==> src/rtl/apb_master_bridge.sv <==
// Single-outstanding APB initiator: turns a valid/ready command into one SETUP/ACCESS
// transfer and returns read data plus slave-error or timeout status.
module apb_master_bridge #(
    parameter int APB_ADDR_WIDTH = 12,
    parameter int APB_DATA_WIDTH = 32,
    parameter int TIMEOUT_CYCLES = 16
) (
    input  logic                      HCLK,
    input  logic                      HRESETn,
    input  logic                      i_req_valid,
    output logic                      o_req_ready,
    input  logic [APB_ADDR_WIDTH-1:0] i_req_addr,
    input  logic [APB_DATA_WIDTH-1:0] i_req_wdata,
    input  logic                      i_req_write,
    output logic                      o_rsp_valid,
    input  logic                      i_rsp_ready,
    output logic [APB_DATA_WIDTH-1:0] o_rsp_rdata,
    output logic                      o_rsp_err,
    output logic                      o_rsp_timeout,
    output logic                      o_busy,
    output logic [APB_ADDR_WIDTH-1:0] o_PADDR,
    output logic [APB_DATA_WIDTH-1:0] o_PWDATA,
    output logic                      o_PWRITE,
    output logic                      o_PSEL,
    output logic                      o_PENABLE,
    input  logic [APB_DATA_WIDTH-1:0] i_PRDATA,
    input  logic                      i_PREADY,
    input  logic                      i_PSLVERR
);

    // The counter only needs to hold up to TIMEOUT_CYCLES-1: the abort fires on the
    // PREADY-low cycle that would push it to the limit.
    localparam int CNT_W = (TIMEOUT_CYCLES > 1) ? $clog2(TIMEOUT_CYCLES) : 1;
    localparam int LAST_WAIT_INT = (TIMEOUT_CYCLES > 0) ? TIMEOUT_CYCLES - 1 : 0;
    localparam logic [CNT_W-1:0] LAST_WAIT = LAST_WAIT_INT[CNT_W-1:0];

    typedef enum logic [1:0] {
        IDLE   = 2'd0,
        SETUP  = 2'd1,
        ACCESS = 2'd2,
        RESP   = 2'd3
    } state_t;

    state_t           state;
    logic [CNT_W-1:0] wait_cnt;

    always_ff @(posedge HCLK or negedge HRESETn) begin
        if (!HRESETn) begin
            state         <= IDLE;
            wait_cnt      <= '0;
            o_req_ready   <= 1'b1;
            o_rsp_valid   <= 1'b0;
            o_rsp_rdata   <= '0;
            o_rsp_err     <= 1'b0;
            o_rsp_timeout <= 1'b0;
            o_busy        <= 1'b0;
            o_PADDR       <= '0;
            o_PWDATA      <= '0;
            o_PWRITE      <= 1'b0;
            o_PSEL        <= 1'b0;
            o_PENABLE     <= 1'b0;
        end else begin
            case (state)
                IDLE: begin
                    if (i_req_valid) begin
                        state       <= SETUP;
                        o_PADDR     <= i_req_addr;
                        o_PWDATA    <= i_req_wdata;
                        o_PWRITE    <= i_req_write;
                        o_PSEL      <= 1'b1;
                        o_PENABLE   <= 1'b0;
                        o_req_ready <= 1'b0;
                        o_busy      <= 1'b1;
                    end
                end
                SETUP: begin
                    state     <= ACCESS;
                    o_PENABLE <= 1'b1;
                    wait_cnt  <= '0;
                end
                ACCESS: begin
                    // Completion is checked first so a late PREADY beats the timeout.
                    if (i_PREADY) begin
                        state         <= RESP;
                        o_PSEL        <= 1'b0;
                        o_PENABLE     <= 1'b0;
                        o_rsp_valid   <= 1'b1;
                        o_rsp_rdata   <= o_PWRITE ? '0 : i_PRDATA;
                        o_rsp_err     <= i_PSLVERR;
                        o_rsp_timeout <= 1'b0;
                    end else if ((TIMEOUT_CYCLES != 0) && (wait_cnt == LAST_WAIT)) begin
                        state         <= RESP;
                        o_PSEL        <= 1'b0;
                        o_PENABLE     <= 1'b0;
                        o_rsp_valid   <= 1'b1;
                        o_rsp_rdata   <= '0;
                        o_rsp_err     <= 1'b0;
                        o_rsp_timeout <= 1'b1;
                    end else begin
                        wait_cnt <= wait_cnt + 1'b1;
                    end
                end
                RESP: begin
                    if (i_rsp_ready) begin
                        state       <= IDLE;
                        o_rsp_valid <= 1'b0;
                        o_req_ready <= 1'b1;
                        o_busy      <= 1'b0;
                    end
                end
                default: state <= IDLE;
            endcase
        end
    end

endmodule
==> config.mk <==
export PLATFORM = asap7
export DESIGN_NAME = apb_master_bridge
export DESIGN_NICKNAME = d
export VERILOG_FILES = /design/src/rtl/apb_master_bridge.sv
export SDC_FILE = /design/constraint.sdc
export NUM_CORES = 1
export LEC_CHECK = 0
export BUFFER_PORTS_ARGS = -buffer_cell BUFx2_ASAP7_75t_R
export CORE_MARGIN = 1
export CORE_UTILIZATION = 30
export CORNER = BC
export DETAILED_ROUTE_END_ITERATION = 8
export SYNTH_ARGS = -nofsm -noshare
export SYNTH_HDL_FRONTEND = slang
export SYNTH_SLANG_ARGS = --single-unit
==> constraint.sdc <==
# times in ps, capacitances in fF
create_clock -name HCLK -period 260 [get_ports HCLK]
set_input_delay 13 -clock HCLK [delete_from_list [all_inputs] [get_ports HCLK]]
set_output_delay 13 -clock HCLK [all_outputs]
set_load 3 [all_outputs]
==> out/results.tsv <==
metric	value	unit
path_max_fanout	23	
root_buffer	BUFx4	
grt_pass1_vias	4701	
yosys.area.top_type	DFFASRHQNx1	
postRouteAntennaNets	0	
ios	167	
setup_viol	0	
finalCritPeriodShare	0.807	
synth-main-ff-cell	DFFASRHQNx1	
drive_gt1_frac	0.578	
tns	0	ps
drc	0	
gr-usage-m3	0.132	
nNetsFinal	901	
cts_max_level	3	
fin_ws	50.1	ps
wire_per_inst	1.63	microns
grt.total_usage	0.0720	
ff2ff_setup_slack	50	ps
diodes	0	
async_flop_share	1.00	
whs_path_depth	4	
numCtsBuffers	9	
synth_fa_ha_area_frac	0	
grt-ovfl-total	0	
vias_per_cell	5.49	
cp.required	306	ps
rr_startpoint	wait_cnt[0]	
worst_pin_slew	101	ps
cpMaxStageDelayCell	DFFASRHQNx1	
post-route-util	0.494	
skew	3.20	ps
clk_pin_slew	22	ps
grt_pass1_wl	2.28	mm
dp_worst_setup_slack	62.1	ps
period_minus_slack	210	ps
power_leakage	41.3	nW
fp.dieArea	248	sq um
yosys-top-cells-count	DFFASRHQNx1 (90), INVx1 (88), AO21x1 (51)	
synth_xor_area_frac	0	
clock_path_buffers	2	
hold_path_end	o_busy	
start_util	0.307	
max_freq	4760	MHz
vias	5064	
synth-compound-area-share	0.182	
dp_hpwl	979	microns
clkSinkCount	90	
netlist_top_cells_area	DFFASRHQNx1 (60%), AO21x1 (7.9%), AND2x2 (7.3%), INVx1 (6.8%), AO22x2 (6.7%)	
ys_seq_area_frac	0.602	
cts_tree	done	
post-cts-setup-buffers	0	
path_cells	OR4x2, INVx2, OAI21x1, BUFx6f, AO22x2, BUFx2	
postSynthCellCount	362	
worstReg2RegEnd	o_rsp_rdata[21]	
numPortBuffers	166	
dpl.cell_count	706	
syn2layout_area_growth	60.8	%
avgSynthCellArea	0.156	sq um
drt_first_iter_violations	116	
synth_comb_area_leader	compound AO/OA/AOI/OAI gates	
rsz0062_at_grt	no	
reg2reg_depth	6	
grt_start_max_net_pins	44	
fp.dieH	15.7	microns
use_m4	0.0409	
final_cell_count_no_fill	923	
firstDrtPassIters	4	
yosysMostFrequentCell	DFFASRHQNx1	
status	finished clean	
hold_violations	0	
arrival	256	ps
critPathLaunchType	flop	
worstSetupEndpointType	flop	
synth_cell_types	28	
max-vdd-ir-drop	4.93	mV
grt.busiest_layer	M2	
grtUsagem2	0.160	
die_w	15.7	microns
core_region_area	184	sq um
path_class	flop to flop	
max_slew_margin	0.684	
maxSlewViolCount	0	
synth_seq_cells	90	
cts_resized	0	
hold_path.class	input port to flop	
max_stage_delay	56	ps
synthDominantCellAreaShare	0.602	
netlist_area	56.6	sq um
clkLatencyLatePin	48	ps
yosysWarnings	1	
synth-simple-area-share	0.109	
power_density	28100	nW/um^2
worstHoldStart	i_req_valid	
row_count	50	
drv_cap	0	
place.gp.congestion	0.543	
drt_wl_total	1.51	mm
report_power, final:
part / switching, W / total (W) / internal, W
clock: 0.000197 / 0.000323 / 0.000126
sequential: 0.0000992 / 0.000923 / 0.000824
combinational: 0.000671 / 0.00132 / 0.000644
total: 0.000968 / 0.00256 / 0.00159
layer usage:
layer / wire length, microns / share of wire / vias to the layer above
M1: - / - / 1950
M2: 566 / 0.38 / 2685
M3: 673 / 0.45 / 350
M4: 199 / 0.13 / 79
M5: 67 / 0.044 / 0
M6: 0 / 0 / 0
M7: 0 / 0 / -
cells by family (layout without fill, tap and decap cells):
kind of cell    count (synthesis)  in the layout
flops                          90             90
simple gates                   67             67
other cells                     1             90
buf+inv                       110            482
compound gates                 94             94
stage by stage:
| step | total power [W] | hold WS [ps] | cell area (sq um) |
|---|---|---|---|
| finish | 0.00256 | 3.60 | 91.1 |
| global route | 0.00266 | 1.15 | 91.1 |
| CTS | 0.00255 | -15.4 | 87.0 |
| detailed placement | 0.00209 | 28.3 | 74.5 |
| global placement | 0.00208 | 28.3 | 74.5 |
| floorplan | 0.00175 | -12.8 | 60.5 |
registers in the layout, indices dropped and copies added (netlist names), 2 cells and up:
name / cells
o_PWDATA: 32
o_PADDR: 12
o_rsp_rdata: 32
state: 2
wait_cnt: 4
critical path, delay by kind of cell, from the launching register on:
kind / cells / cell delay [ps]
flops: 1 / 56
simple gates: 1 / 40
buf+inv: 3 / 50
compound gates: 2 / 54
timing repair:
action	in CTS	in global routing
hold endpoints to repair	113	30
endpoints found under the setup margin	0	0
hold buffers	145	56
cells in the final DEF, fill, tap and decap left out, drive strengths merged:
master and instances:
NAND3 1, TIEHI 90, OAI21 3, BUF 385, OA21 2, NAND2 5, CKINVDC 1, AO32 3
OR5 1, INV 96, AND2 48, OR3 1, AO22 32, AND3 5, DFFASRHQN 90, AOI22 2
AO21 52, OR2 3, OR4 3
final cells by class:
type | count | area (sq um)
Tap cell | 100 | 2.92
Clock inverter | 6 | 0.773
Clock buffer | 10 | 1.15
Inverter | 91 | 4.04
Tie cell | 90 | 3.94
Multi-Input combinational cell | 161 | 16.5
Fill cell | 884 | 93.3
Sequential cell | 90 | 34.1
Timing Repair Buffer | 375 | 27.6
how the worst max path moves through the flow:
stage / start / endpoint / cells past startpoint
5_1_grt: wait_cnt[0] / o_rsp_rdata[21] / 6
4_1_cts: wait_cnt[0] / o_rsp_rdata[20] / 6
2_1_floorplan: wait_cnt[0] / o_rsp_timeout / 5
3_5_place_dp: state[0] / o_PWDATA[12] / 4
6_report: wait_cnt[0] / o_rsp_rdata[21] / 6
3_3_place_gp: state[0] / o_PWDATA[16] / 4
Power figures use the tool's default switching activity.
